[src/rtl/uart_bus_master.sv]
// CPU-side initiator for the UART register bus: one single-beat request at a time,
// translated into AXI-lite-style handshakes. Define UART_MASTER_TIMEOUT_EN to add the abort timer.
module uart_bus_master #(
    parameter int TIMEOUT_CYCLES = 256,
    parameter int CNT_WIDTH      = $clog2(TIMEOUT_CYCLES + 1)
) (
    input  logic        clk,
    input  logic        rst,
    input  logic        req_valid,
    output logic        req_ready,
    input  logic        req_write,
    input  logic [2:0]  req_addr,
    input  logic [7:0]  req_wdata,
    output logic        rsp_valid,
    output logic [7:0]  rsp_rdata,
    output logic [1:0]  rsp_resp,
    output logic        rsp_timeout,
    output logic [31:0] CPU_to_UART,
    input  logic [31:0] UART_to_CPU
);
    typedef enum logic [2:0] {IDLE, WR_AW_W, WR_B, RD_AR, RD_R, RESP} state_t;

    state_t      state_reg, state_next;
    logic [2:0]  addr_reg, addr_next;
    logic [7:0]  wdata_reg, wdata_next;
    logic        aw_done_reg, aw_done_next, w_done_reg, w_done_next;
    logic        timed_out_reg, timed_out_next;
    logic        awvalid_reg, wvalid_reg, bready_reg, arvalid_reg, rready_reg;
    logic        req_ready_reg, rsp_valid_reg, rsp_valid_next, rsp_timeout_reg, rsp_timeout_next;
    logic [7:0]  rsp_rdata_reg, rsp_rdata_next;
    logic [1:0]  rsp_resp_reg, rsp_resp_next;
    logic        accept, busy, timeout_hit;

    logic        awready, wready, bvalid, arready, rvalid;
    logic [1:0]  bresp, rresp;
    logic [7:0]  rdata;
    logic        unused_bits;

    assign awready     = UART_to_CPU[0];
    assign wready      = UART_to_CPU[1];
    assign bvalid      = UART_to_CPU[2];
    assign bresp       = UART_to_CPU[4:3];
    assign arready     = UART_to_CPU[5];
    assign rvalid      = UART_to_CPU[6];
    assign rresp       = UART_to_CPU[8:7];
    assign rdata       = UART_to_CPU[16:9];
    assign unused_bits = ^UART_to_CPU[31:17];

`ifdef UART_MASTER_TIMEOUT_EN
    logic [CNT_WIDTH-1:0] cnt_reg;

    always_ff @(posedge clk) begin
        if (rst || accept) begin
            cnt_reg <= '0;
        end else if (busy) begin
            cnt_reg <= cnt_reg + 1'b1;
        end
    end

    assign timeout_hit = (cnt_reg == CNT_WIDTH'(TIMEOUT_CYCLES));
`else
    logic unused_cfg;
    assign unused_cfg  = ^CNT_WIDTH'(TIMEOUT_CYCLES);
    assign timeout_hit = 1'b0;
`endif

    always_comb begin
        state_next       = state_reg;
        addr_next        = addr_reg;
        wdata_next       = wdata_reg;
        aw_done_next     = aw_done_reg;
        w_done_next      = w_done_reg;
        timed_out_next   = timed_out_reg;
        rsp_valid_next   = 1'b0;
        rsp_timeout_next = 1'b0;
        rsp_rdata_next   = rsp_rdata_reg;
        rsp_resp_next    = rsp_resp_reg;
        accept           = 1'b0;
        busy             = 1'b0;
        case (state_reg)
            IDLE: begin
                if (req_valid && req_ready_reg) begin
                    accept         = 1'b1;
                    addr_next      = req_addr;
                    wdata_next     = req_wdata;
                    aw_done_next   = 1'b0;
                    w_done_next    = 1'b0;
                    timed_out_next = 1'b0;
                    state_next     = req_write ? WR_AW_W : RD_AR;
                end
            end
            WR_AW_W: begin
                busy = 1'b1;
                if (awvalid_reg && awready) aw_done_next = 1'b1;
                if (wvalid_reg && wready)   w_done_next  = 1'b1;
                if (aw_done_next && w_done_next) state_next = WR_B;
            end
            WR_B: begin
                busy = 1'b1;
                if (bready_reg && bvalid) begin
                    rsp_resp_next  = bresp;
                    rsp_rdata_next = 8'h00;
                    state_next     = RESP;
                end
            end
            RD_AR: begin
                busy = 1'b1;
                if (arvalid_reg && arready) state_next = RD_R;
            end
            RD_R: begin
                busy = 1'b1;
                if (rready_reg && rvalid) begin
                    rsp_rdata_next = rdata;
                    rsp_resp_next  = rresp;
                    state_next     = RESP;
                end
            end
            RESP: begin
                rsp_valid_next   = 1'b1;
                rsp_timeout_next = timed_out_reg;
                state_next       = IDLE;
            end
            default: state_next = IDLE;
        endcase
        // A state-completing handshake in the expiry cycle takes priority over the abort.
        if (busy && (state_next == state_reg) && timeout_hit) begin
            state_next     = RESP;
            rsp_resp_next  = 2'b10;
            rsp_rdata_next = 8'h00;
            timed_out_next = 1'b1;
        end
    end

    always_ff @(posedge clk) begin
        if (rst) begin
            state_reg       <= IDLE;
            addr_reg        <= '0;
            wdata_reg       <= '0;
            aw_done_reg     <= 1'b0;
            w_done_reg      <= 1'b0;
            timed_out_reg   <= 1'b0;
            awvalid_reg     <= 1'b0;
            wvalid_reg      <= 1'b0;
            bready_reg      <= 1'b0;
            arvalid_reg     <= 1'b0;
            rready_reg      <= 1'b0;
            req_ready_reg   <= 1'b1;
            rsp_valid_reg   <= 1'b0;
            rsp_timeout_reg <= 1'b0;
            rsp_rdata_reg   <= '0;
            rsp_resp_reg    <= '0;
        end else begin
            state_reg       <= state_next;
            addr_reg        <= addr_next;
            wdata_reg       <= wdata_next;
            aw_done_reg     <= aw_done_next;
            w_done_reg      <= w_done_next;
            timed_out_reg   <= timed_out_next;
            // Bus strobes are registered from the next state so they appear on entry.
            awvalid_reg     <= (state_next == WR_AW_W) && !aw_done_next;
            wvalid_reg      <= (state_next == WR_AW_W) && !w_done_next;
            bready_reg      <= (state_next == WR_B);
            arvalid_reg     <= (state_next == RD_AR);
            rready_reg      <= (state_next == RD_R);
            req_ready_reg   <= (state_reg == IDLE) && !accept;
            rsp_valid_reg   <= rsp_valid_next;
            rsp_timeout_reg <= rsp_timeout_next;
            rsp_rdata_reg   <= rsp_rdata_next;
            rsp_resp_reg    <= rsp_resp_next;
        end
    end

    assign req_ready   = req_ready_reg;
    assign rsp_valid   = rsp_valid_reg;
    assign rsp_rdata   = rsp_rdata_reg;
    assign rsp_resp    = rsp_resp_reg;
    assign rsp_timeout = rsp_timeout_reg;
    assign CPU_to_UART = {12'b0, rready_reg, addr_reg, arvalid_reg, 1'b0, wdata_reg,
                          bready_reg, addr_reg, wvalid_reg, awvalid_reg};
endmodule
[config.mk]
export PLATFORM = ihp-sg13g2
export DESIGN_NAME = uart_bus_master
export DESIGN_NICKNAME = d
export VERILOG_FILES = /design/src/rtl/uart_bus_master.sv
export SDC_FILE = /design/constraint.sdc
export NUM_CORES = 1
export LEC_CHECK = 0
export BUFFER_PORTS_ARGS = -buffer_cell sg13g2_buf_2
export CORE_UTILIZATION = 46
export DETAILED_ROUTE_END_ITERATION = 6
export PLACE_DENSITY = 0.81
export RECOVER_POWER = 100
export SETUP_SLACK_MARGIN = 0.3
export SLEW_MARGIN = 20
export SYNTH_ARGS = -nofsm -noshare
export SYNTH_HDL_FRONTEND = slang
export SYNTH_SLANG_ARGS = --single-unit
[constraint.sdc]
create_clock -name clk -period 2.8 [get_ports clk]
set_clock_uncertainty 0.2 [all_clocks]
set_input_delay 0.14 -clock clk [delete_from_list [all_inputs] [get_ports clk]]
set_output_delay 0.14 -clock clk [all_outputs]
set_load 0.02 [all_outputs]
After elaboration in Yosys (flattened, before gate mapping). Index checks and enable logic that the tools add are counted.

Equal/unequal tests: 11. Multiplexer cells: 24. Reductions and logical operators: 17.

Operator list (count): $mux 8 (2); $pmux 8 s2 (1); $mux 3 (5); $pmux 3 s5 (1); $eq 3x2->1 const B (4); $logic_and 1x1->1 (10); $eq 3x3->1 const B (3); $mux 1 (9); $eq 3x1->1 const B (2); $mux 2 (3); $ne 2x2->1 const B (2); $pmux 1 s2 (2); $pmux 2 s2 (1); $logic_not 1->1 (3); $logic_not 3->1 (1); $reduce_and 3->1 (1); $reduce_and 2->1 (1); $reduce_bool 2->1 (1).

Flip-flop bits (word level): 33. Input port bits: 47. Output and inout port bits: 45. Word-level logic and storage cells: 66.

Depth between registers and ports, before layout. Gate-level depths: netlist (run 1).

Depth after elaboration: 8. Mapped depth: 6. Depth with buffers taken out: 4.

Worst setup path before layout (run 1). No wires, ideal clock.

Kind: register -> register. From: register state_reg[1]. To: register rsp_resp_reg[0], in the netlist rsp_resp[0]. Library setup time: 0.117 ns. Arrival time: 0.880 ns. Data required time: 2.483 ns. Path slack: 1.603 ns. Stages on the path, launching flop included: 7. Clock period less this slack: 1.197 ns. Cells stage by stage: dfrbpq_1 buf_8 nor2b_2 a22oi_1 buf_4 or4_1 and3_1.

Longest elaborated chain between the ends: 3.

RTL lines: start: declaration (line 23) `state_t state_reg, state_next;`; start signal: assignment (line 153) `state_reg <= state_next;`; $eq 3x3->1 / $eq 3x2->1 (equally long branches) (line 80) `case (state_reg)`; $ne 2x2->1 (no source line) / $reduce_bool 2->1 (equally long branches); $reduce_and 3->1 (no source line); end signal: assignment (line 169) `rsp_resp_reg <= rsp_resp_next;`; end: declaration (line 31) `logic [1:0] rsp_resp_reg, rsp_resp_next;`.

Parallel ways exist; a longest one is shown, timed or not. A chain may end at the register's enable or synchronous reset.

Worst setup path after layout (run 1).
From: register state_reg[0]. To: register wdata_reg[7].

Longest elaborated chain between the ends: 2.

RTL lines: $logic_not 3->1 (line 80); $reduce_and 2->1 (no source line); end signal: assignment (line 155) `wdata_reg <= wdata_next;`; end: declaration (line 25) `logic [7:0] wdata_reg, wdata_next;`.

Every way passes these cells.

==> results.sh, run 1 <==
export IMPL_status="finished clean"
export IMPL_grt_pass1_wl_um=10600
export IMPL_max_cap_violations=0
export IMPL_hold_slack_ns=0.0386
export IMPL_dpl_hpwl_um=5220
export IMPL_num_antenna_cells=0
export IMPL_cts_made_buffers=9
export IMPL_clkSinkCount=33
export IMPL_power_switching_uw=294
export IMPL_final_nets=369
export IMPL_hp_class="in2reg"
export IMPL_drv_fanout=0
export IMPL_postCtsSetupBuffers=0
export IMPL_cts_buffer_depth=2
export IMPL_start_util_pct=48.4
export IMPL_path_cells="buf_1 > nor3_1 > nand3_1 > buf_1 > nand2_1 > a21oi_1 > dlygate4sd3_1"
export IMPL_timing_final_crit_share_pct=69.5
export IMPL_drive_gt1_share_pct=12.2
export IMPL_die_w_um=118
export IMPL_start_kind="register"
export IMPL_p_int_uw=925
export IMPL_rr_startpoint="state_reg[0]$_SDFF_PP0_"
export IMPL_synth_distinct_cells=27
export IMPL_synth_area_sq_mm=0.00317
export IMPL_first_global_vias=1626
export IMPL_wire_per_inst_um=21.0
export IMPL_io_buffers=62
export IMPL_dieArea_sq_mm=0.0139
export IMPL_maxSlewHeadroom_pct=81.3
export IMPL_drtIter0Drc=106
export IMPL_drc=0
export IMPL_rows=21
export IMPL_required_ns=2.71
export IMPL_arrival_ns=1.85
export IMPL_gr_usage_all_layers_pct=7.01
export IMPL_min_period_ns=1.95
export IMPL_ctsHoldBuffers=23
export IMPL_die_y_um=118
export IMPL_yosysTopAreaCellShare_pct=51.0
export IMPL_io_pins=92
export IMPL_root_buffer="buf_4"
export IMPL_drt_pass1_iter_count=4
export IMPL_p_leak_nw=160
export IMPL_drt_antenna_violating_nets=0
export IMPL_synth_seq_area_share_pct=51.0
export IMPL_p_comb_share_pct=21.1
export IMPL_setup_worst_path_start="state_reg[0]$_SDFF_PP0_"
export IMPL_route_metal4_wl_um=141
export IMPL_post_cts_resized=0
export IMPL_synth_cells=202
export IMPL_dr_wl_metal3_um=2530
export IMPL_fmax_ghz=0.514
export IMPL_p_per_area_mw_per_mm2=280
export IMPL_gp_congestion=0.494
export IMPL_cp_max_fo=8
export IMPL_drt_total_wl_um=6870
export IMPL_endpoint_kind="register"
export IMPL_synthTopCellsByArea="dfrbpq_1, buf_1, a21oi_1"
export IMPL_yosys_register_bits=33
export IMPL_p_seq_share_pct=59.1
export IMPL_syn_avg_cell_area_sq_um=15.7
export IMPL_maxSlewViolCount=0
export IMPL_rsz0062_at_grt="false"
export IMPL_total_power_mw=1.22
export IMPL_setup_viol=0
export IMPL_synthToLayoutAreaGrowth_pct=37.1
export IMPL_clock_power_share_pct=19.7
export IMPL_setup_tns_ns=0
export IMPL_crit_top_cell="buf_1"
export IMPL_wl_metal2_um=4200
export IMPL_cp_slowest_stage_delay_ns=0.38
export IMPL_clock_latency_ns=0.22
export IMPL_ir_worst_vdd_v=0.00296
export IMPL_cts_tree="built"
export IMPL_path_class="reg2reg"
export IMPL_tapCellCount=0
export IMPL_core_sq_mm=0.00655
export IMPL_path_clk_slew_ns=0.04
export IMPL_vias=1636
export IMPL_globalRouteOverflowTotal=0
export IMPL_tightest_slew_ns=0.470
export IMPL_grt_max_degree=9
export IMPL_h_tree_depth=3
export IMPL_synth_warnings=1
export IMPL_worstHoldStart="UART_to_CPU[1]"
export IMPL_slowest_stage="dlygate4sd3_1"
export IMPL_fillCellCount=349
export IMPL_viasPerCell=5.00
export IMPL_antenna_found_initial=0
export IMPL_hold_viol_final=0
export IMPL_yosys_area_top_type="dfrbpq_1"
export IMPL_sw_frac_of_total_pct=24.1
[placed cells by master (no fill, tap or decap), drive strengths merged]
master / count
o21ai: 10
dfrbpq: 33
a21oi: 23
or3: 8
or4: 2
a22oi: 1
or2: 1
a21o: 6
nand4: 3
inv: 15
buf: 86
nor4: 2
and2: 6
nor3: 1
tielo: 14
nand2: 28
a221oi: 5
nand3: 12
and3: 7
nor2b: 3
tiehi: 33
nor2: 4
xor2: 1
dlygate4sd3: 23
[path summary, 6_finish.rpt]
check,end,slack (ns),depth (start not counted)
setup / recovery,wdata_reg[7]$_SDFFE_PP0P_,0.85,7
hold / removal,wvalid_reg$_SDFF_PP0_,0.04,3
setup reg to reg,wdata_reg[7]$_SDFFE_PP0P_,0.85,7
hold reg to reg,rsp_rdata[2]$_SDFFE_PP0P_,0.10,2
[synthesized netlist by cell type]
cell and number:
a21o_1 6, a21oi_1 23, a221oi_1 5, a22oi_1 1, and2_1 6, and3_1 7
buf_1 30, buf_2 3, buf_4 2, buf_8 1, dfrbpq_1 33, inv_1 8
nand2_1 28, nand3_1 12, nand4_1 3, nor2_1 4, nor2b_1 2, nor2b_2 1
nor3_2 1, nor4_1 2, o21ai_1 10, or2_1 1, or3_1 8, or4_1 2
tiehi 1, tielo 1, xor2_1 1
[power by group through the flow]
stage	sequential (mW)	clock, mW	combinational [mW]
6_report	0.721	0.241	0.258
2_1_floorplan	0.736	0	0.170
4_1_cts	0.722	0.247	0.267
3_5_place_dp	0.730	0	0.243
5_1_grt	0.725	0.267	0.284
3_3_place_gp	0.727	0	0.238
[worst max-delay path: cells and delay by family, from the launching register on]
| family | cells | cell delay, ns |
|---|---|---|
| buffers and inverters | 3 | 0.73 |
| AND/OR/NAND/NOR | 3 | 0.61 |
| AO/OA/AOI/OAI | 1 | 0.06 |
| flip-flops | 1 | 0.22 |
[area by class of cell]
type | instances | area (sq um) | share of cell area, %
Multi-Input combinational cell | 123 | 1190 | 27.3
Inverter | 8 | 43.5 | 1.00
Clock buffer | 9 | 131 | 3.00
Sequential cell | 33 | 1620 | 37.2
Clock inverter | 7 | 38.1 | 0.876
Timing Repair Buffer | 100 | 991 | 22.8
Tie cell | 47 | 341 | 7.84
[kinds of logic (layout without fill, tap and decap cells)]
| kind of cell | after synthesis | in the layout | share of synthesized area (%) |
|---|---|---|---|
| compound gates | 45 | 45 | 14.5 |
| xor+xnor | 1 | 1 | 0.458 |
| buf+inv | 44 | 124 | 10.8 |
| flops | 33 | 33 | 51.0 |
| other cells | 2 | 47 | 0.458 |
| simple gates | 77 | 77 | 22.9 |
[per-stage QoR]
step / area, sq um / setup WS [ns] / std cells / utilization, %
after floorplan: 3500 / 1.60 / 247 / -
after global placement: 3870 / 1.26 / 288 / 59.1
after detailed placement: 3870 / 1.23 / 288 / 59.1
after CTS: 4420 / 0.933 / 327 / 67.4
after global routing: 4350 / 0.684 / 327 / 66.4
final: 4350 / 0.853 / 327 / 66.4
[per-layer routing]
metal / track usage [%] / share of wire (%) / vias up
Metal1: - / - / 902
Metal2: 20.6 / 61 / 700
Metal3: 8.92 / 37 / 34
Metal4: 0 / 2.1 / 0
Metal5: 0 / 0 / -
Note: power is estimated with default switching activity, not from simulation.
==> run 2: changes to the inputs <==
CORE_UTILIZATION = 43   (was 46)
PLACE_DENSITY = 0.79   (was 0.81)
clock period = 1.77 ns   (was 2.8 ns; I/O delays follow)
==> run 2 against run 1 <==
Count of clock-buffer cells in the layout did not move; critical endpoint is now rsp_rdata[5]$_SDFFE_PP0P_; sequential share of layout area fell by 0.70 points; global-route usage fell by 0.28 points; clock power rose by 56%; worst setup slack got worse by 0.55 ns; largest cell class unchanged; via count rose by 1.9%; maximum frequency rose by 33%; wire length rose by 1.8%; design area rose by 2.0%; critical path type unchanged; sequential cell count did not move; first-iteration DRC count fell by 22%.
==> results.sh, run 2 (synthesis gave the netlist of run 1 again) <==
export IMPL_cp_slowest_stage_delay_ns=0.25
export IMPL_hp_class="in2reg"
export IMPL_maxSlewHeadroom_pct=89.0
export IMPL_root_buffer="buf_4"
export IMPL_viasPerCell=4.96
export IMPL_route_metal4_wl_um=225
export IMPL_rsz0062_at_grt="false"
export IMPL_cts_buffer_depth=2
export IMPL_worstHoldStart="UART_to_CPU[1]"
export IMPL_num_antenna_cells=0
export IMPL_cp_max_fo=8
export IMPL_grtUsagemetal4_pct=0
export IMPL_p_per_area_mw_per_mm2=436
export IMPL_die_y_um=121
export IMPL_drc=0
export IMPL_path_clk_slew_ns=0.04
export IMPL_drv_fanout=0
export IMPL_h_tree_depth=3
export IMPL_clock_latency_ns=0.22
export IMPL_setup_worst_path_start="state_reg[0]$_SDFF_PP0_"
export IMPL_maxSlewViolCount=0
export IMPL_final_common_cell="buf_1"
export IMPL_use_metal2_pct=19.4
export IMPL_status="finished clean"
export IMPL_final_nets=378
export IMPL_reg2reg_slack_ns=0.31
export IMPL_slowest_stage="dfrbpq_1"
export IMPL_p_leak_nw=187
export IMPL_fmax_ghz=0.683
export IMPL_grt_pass1_wl_um=10600
export IMPL_total_power_mw=1.94
export IMPL_final_cell_mix="buf_1, tiehi, buf_2"
export IMPL_synthToLayoutAreaGrowth_pct=39.9
export IMPL_tapCellCount=0
export IMPL_wl_metal2_um=4320
export IMPL_globalRouteOverflowTotal=0
export IMPL_endpoint_kind="register"
export IMPL_setup_tns_ns=0
export IMPL_drt_antenna_violating_nets=0
export IMPL_dieArea_sq_mm=0.0146
export IMPL_path_cells="buf_1 > nor2_1 > buf_1 > nand3_1 > or3_1 > a21oi_1"
export IMPL_hold_slack_ns=0.0120
export IMPL_start_util_pct=44.6
export IMPL_cts_made_buffers=9
export IMPL_io_buffers=62
export IMPL_final_area_sq_mm=0.00444
export IMPL_drtIter0Drc=83
export IMPL_p_seq_share_pct=59.1
export IMPL_dpl_hpwl_um=5340
export IMPL_dp_cells=290
export IMPL_antenna_found_initial=0
export IMPL_ir_worst_vdd_v=0.00325
export IMPL_hold_viol_final=0
export IMPL_gr_usage_all_layers_pct=6.73
export IMPL_cts_tree="built"
export IMPL_die_w_um=121
export IMPL_dr_wl_metal3_um=2450
export IMPL_drive_gt1_share_pct=12.8
export IMPL_io_pins=92
export IMPL_clkSinkCount=33
export IMPL_required_ns=1.66
export IMPL_crit_top_cell="buf_1"
export IMPL_grtUsagemetal3_pct=8.79
export IMPL_instances_no_fill=336
export IMPL_arrival_ns=1.35
export IMPL_min_period_ns=1.46
export IMPL_drt_total_wl_um=6990
export IMPL_grt_busiest_layer="Metal2"
export IMPL_max_cap_violations=0
export IMPL_crit_family="simple AND/OR/NAND/NOR gates"
export IMPL_clock_power_share_pct=19.3
export IMPL_rows=22
export IMPL_cp_num_buf_inv=2
export IMPL_tightest_slew_ns=0.277
export IMPL_gp_congestion=0.504
export IMPL_path_class="reg2reg"
export IMPL_wire_per_inst_um=20.8
export IMPL_core_sq_mm=0.00711
export IMPL_timing_final_crit_share_pct=82.8
export IMPL_rr_startpoint="state_reg[0]$_SDFF_PP0_"
export IMPL_power_switching_uw=468
export IMPL_start_kind="register"
export IMPL_vias=1667
export IMPL_grt_max_degree=9
export IMPL_dpl_cell_area_sq_mm=0.00389
export IMPL_p_int_mw=1.47
export IMPL_sw_frac_of_total_pct=24.2
export IMPL_first_global_vias=1659
export IMPL_setup_viol=0
export IMPL_p_comb_share_pct=21.5
export IMPL_drt_pass1_iter_count=4
==> run 2: cell types whose count changed in the layout (fill, tap and decap cells not counted) <==
cell / delta
buf_1: +5
buf_2: +2
dfrbpq_1: -1
dfrbpq_2: +1
dlygate4sd3_1: +2
==> run 2: area by class of cell <==
| type | instances | area [sq um] |
|---|---|---|
| Clock buffer | 9 | 131 |
| Clock inverter | 7 | 38.1 |
| Fill cell | 394 | 2670 |
| Inverter | 8 | 43.5 |
| Multi-Input combinational cell | 123 | 1190 |
| Sequential cell | 33 | 1620 |
| Tie cell | 47 | 341 |
| Timing Repair Buffer | 109 | 1080 |
==> run 2: repair_timing <==
item / in CTS / in global routing
setup buffers: 0 / 5
hold endpoints to repair: 27 / 0
setup endpoints to repair: 0 / 19
gates resized for setup: 0 / 4
hold buffers: 25 / 0
==> run 2: metal layers <==
metal   share of wire [%]  vias to the layer above
Metal3                 35                       47
Metal4                3.2                        0
Metal2                 62                      708
Metal1                  -                      912
Metal5                  0                        -
==> run 2: stage by stage <==
| step | utilization, % | worst slack, ns |
|---|---|---|
| floorplan | - | 0.573 |
| global placement | 54.7 | 0.375 |
| detailed placement | 54.7 | 0.344 |
| CTS | 62.8 | 0.312 |
| global route | 62.5 | 0.207 |
| finish | 62.5 | 0.305 |
==> run 2: worst paths after layout <==
path,end,cells past startpoint
max,rsp_rdata[5]$_SDFFE_PP0P_,6
min,wvalid_reg$_SDFF_PP0_,3
max reg2reg,rsp_rdata[5]$_SDFFE_PP0P_,6
min reg2reg,wdata_reg[2]$_SDFFE_PP0P_,2
==> run 2: power groups by stage <==
| stage | Clock (mW) | Combinational [mW] | Sequential [mW] |
|---|---|---|---|
| detailed placement | 0 | 0.383 | 1.16 |
| floorplan | 0 | 0.269 | 1.16 |
| global placement | 0 | 0.374 | 1.15 |
| finish | 0.375 | 0.417 | 1.15 |
| CTS | 0.384 | 0.419 | 1.15 |
| global route | 0.420 | 0.455 | 1.15 |
==> run 2: worst min-delay path: cells and delay by family <==
| family | cells | cell delay [ns] |
|---|---|---|
| compound gates | 2 | 0.25 |
| buf+inv | 1 | 0.05 |
==> run 3: changes to the inputs <==
ABC_AREA = 1   (was unset)
CORE_UTILIZATION = 42   (was 43)
clock period = 1.25 ns   (was 1.77 ns; I/O delays follow)
==> run 3 against run 2 <==
Sequential share of layout area decreased by 1.4 points; synthesized area decreased by 5.5%; sequential cell count unchanged; maximum frequency increased by 25%; non-clock buffer count increased by 10; first-iteration DRC count decreased by 18%; largest cell class unchanged; synthesized cell count decreased by 8.4%; register-to-register slack got worse by 0.23 ns; design area increased by 4.4%; worst setup slack got worse by 0.23 ns; the run now ends with hold timing unresolved; final cell count unchanged; critical endpoint is now awvalid_reg$_SDFF_PP0_.
==> results.sh, run 3 <==
export IMPL_status="finished, violations left"
export IMPL_violations="hold timing"
export IMPL_viasPerCell=4.71
export IMPL_gr_usage_all_layers_pct=6.86
export IMPL_hold_viol_final=5
export IMPL_h_tree_depth=3
export IMPL_yosysMostFrequentCell="dfrbpq_1"
export IMPL_wl_metal2_um=4500
export IMPL_start_util_pct=44.9
export IMPL_dieArea_sq_mm=0.0143
export IMPL_crit_family="simple AND/OR/NAND/NOR gates"
export IMPL_drt_total_wl_um=7410
export IMPL_yosysTopAreaCellShare_pct=54.0
export IMPL_synth_cells=185
export IMPL_syn_avg_cell_area_sq_um=16.2
export IMPL_synth_area_sq_mm=0.00300
export IMPL_cp_slowest_stage_delay_ns=0.22
export IMPL_min_period_ns=1.17
export IMPL_reg2reg_slack_ns=0.08
export IMPL_synth_warnings=1
export IMPL_final_nets=378
export IMPL_p_leak_nw=160
export IMPL_ir_worst_vdd_v=0.00324
export IMPL_synthToLayoutAreaGrowth_pct=54.6
export IMPL_maxSlewViolCount=0
export IMPL_grt_pass1_wl_um=10400
export IMPL_rsz0062_at_grt="true"
export IMPL_final_cell_mix="buf_1, buf_2, tiehi"
export IMPL_wire_per_inst_um=22.0
export IMPL_io_buffers=62
export IMPL_grt_max_degree=9
export IMPL_cp_num_cells=6
export IMPL_crit_top_cell="nand2_1"
export IMPL_first_global_vias=1574
export IMPL_timing_final_crit_share_pct=93.8
export IMPL_maxSlewHeadroom_pct=92.3
export IMPL_cts_made_buffers=9
export IMPL_cp_num_buf_inv=1
export IMPL_instances_no_fill=336
export IMPL_route_metal4_wl_um=329
export IMPL_start_kind="register"
export IMPL_regArea_sq_mm=0.00162
export IMPL_max_cap_violations=0
export IMPL_path_class="reg2reg"
export IMPL_num_antenna_cells=0
export IMPL_synth_distinct_cells=27
export IMPL_cts_tree="built"
export IMPL_rows=21
export IMPL_synthTopCellsByArea="dfrbpq_1, a21oi_1, nor3_2"
export IMPL_clkSinkCount=33
export IMPL_synth_seq_area_share_pct=54.0
export IMPL_drv_fanout=0
export IMPL_p_per_area_mw_per_mm2=557
export IMPL_setup_tns_ns=0
export IMPL_dpl_hpwl_um=5040
export IMPL_synth_xor_area_share_pct=0
export IMPL_final_common_cell="buf_1"
export IMPL_die_w_um=119
export IMPL_yosys_register_bits=33
export IMPL_tapCellCount=0
export IMPL_root_buffer="buf_4"
export IMPL_vias=1582
export IMPL_synth_compound_area_share_pct=12.6
export IMPL_die_y_um=119
export IMPL_arrival_ns=1.06
export IMPL_path_cells="nor3_2 > nand2_1 > buf_8 > a22oi_1 > nand2_1 > nor3_1"
export IMPL_clock_latency_ns=0.22
export IMPL_antenna_found_initial=0
export IMPL_fillCellCount=333
export IMPL_dr_wl_metal3_um=2570
export IMPL_gp_congestion=0.524
export IMPL_synthTopCellsByCount="dfrbpq_1, a21oi_1, buf_1"
export IMPL_core_sq_mm=0.00667
export IMPL_io_pins=92
export IMPL_slowest_stage="dfrbpq_2"
export IMPL_reg2reg_depth=6
export IMPL_tightest_slew_ns=0.192
export IMPL_min_path_cells=3
export IMPL_drt_pass1_iter_count=4
export IMPL_path_clk_slew_ns=0.04
export IMPL_cp_max_fo=7
export IMPL_synth_comb_area_leader="simple AND/OR/NAND/NOR gates"
export IMPL_globalRouteOverflowTotal=0
export IMPL_cts_buffer_depth=2
export IMPL_yosys_area_share_simple_pct=21.6
export IMPL_setup_viol=0
export IMPL_drtIter0Drc=68
export IMPL_dp_cells=274
export IMPL_endpoint_kind="register"
export IMPL_hold_slack_ns=-0.0841
export IMPL_synthMuxAreaShare_pct=0
export IMPL_yosys_area_top_type="dfrbpq_1"
export IMPL_multi_input_area_sq_mm=0.00107
export IMPL_yosys_most_used_dff="dfrbpq_1"
export IMPL_required_ns=1.13
export IMPL_drt_antenna_violating_nets=0
export IMPL_hp_class="in2reg"
export IMPL_drc=0
export IMPL_drive_gt1_share_pct=27.4
export IMPL_fmax_ghz=0.853
-- run 3: cell count changes after synthesis, sizes merged, moves of 3 or more --
cell    delta
nor3      +14
nor2      +13
nand2     -10
inv        +9
nand3      -8
or3        -8
and3       -7
buf        -7
a21o       -5
a221oi     -5
and2       -5
a21oi      +3
nand2b     +3
o21ai      +3
-- run 3: stage by stage --
step / setup WS [ns] / total power, mW / hold slack (ns) / util [%] / instance area [sq um]
after floorplan: 0.193 / 1.80 / 0.000785 / - / 3340
after global placement: 0.0953 / 1.90 / 0.0292 / 56.3 / 3750
after detailed placement: 0.0661 / 1.91 / 0.0251 / 56.3 / 3750
after CTS: 0.128 / 2.54 / -0.141 / 68.0 / 4540
after global routing: 0.0324 / 2.69 / -0.0921 / 69.5 / 4630
final: 0.0776 / 2.58 / -0.0841 / 69.5 / 4630
-- run 3: routing by layer --
layer / global-route usage, % / part of all wire, %
Metal4: 0.200 / 4.4
Metal2: 19.8 / 61
Metal5: 0 / 0.067
Metal3: 8.84 / 35
-- run 3: worst paths after layout --
path,startpoint,endpoint
worst max-delay path,state_reg[1]$_SDFF_PP0_,awvalid_reg$_SDFF_PP0_
worst min-delay path,req_valid,req_ready$_SDFF_PP1_
worst max register to register,state_reg[1]$_SDFF_PP0_,awvalid_reg$_SDFF_PP0_
worst min register to register,wdata_reg[4]$_SDFFE_PP0P_,wdata_reg[4]$_SDFFE_PP0P_
-- run 3: repair_timing --
| action | 4_1_cts | 5_1_grt |
|---|---|---|
| endpoints found under the setup margin | 28 | 32 |
| hold buffers | 27 | 1 |
| hold endpoints to repair | 29 | 6 |
| setup buffers | 14 | 4 |
| gates resized for setup | 14 | 19 |
| pin swaps | 10 | 12 |
-- run 3: worst register-to-register path: cells and delay by family, from the launching register on --
family	cells	stage delay, ns
AND/OR/NAND/NOR	4	0.39
flip-flops	1	0.22
buffers and inverters	1	0.12
AO/OA/AOI/OAI	1	0.12
-- run 3: layout make-up --
| class | instances | share of cell area (%) |
|---|---|---|
| tie | 47 | 7.36 |
| sequential | 33 | 35.1 |
| clock buffer | 9 | 2.82 |
| timing repair buffer | 119 | 28.4 |
| inverter | 17 | 2.35 |
| multi-input combinational | 104 | 23.2 |
| clock inverter | 7 | 0.823 |
-- run 3: power by group --
group | switching [mW] | internal (mW) | total, mW
Clock | 0.256 | 0.280 | 0.536
Sequential | 0.0351 | 1.53 | 1.57
Combinational | 0.249 | 0.225 | 0.474
Total | 0.540 | 2.04 | 2.58
-- run 3: cell families after synthesis --
group / after synthesis
other: 2
AO/OA/AOI/OAI: 41
flip-flops: 33
buffers and inverters: 46
AND/OR/NAND/NOR: 63
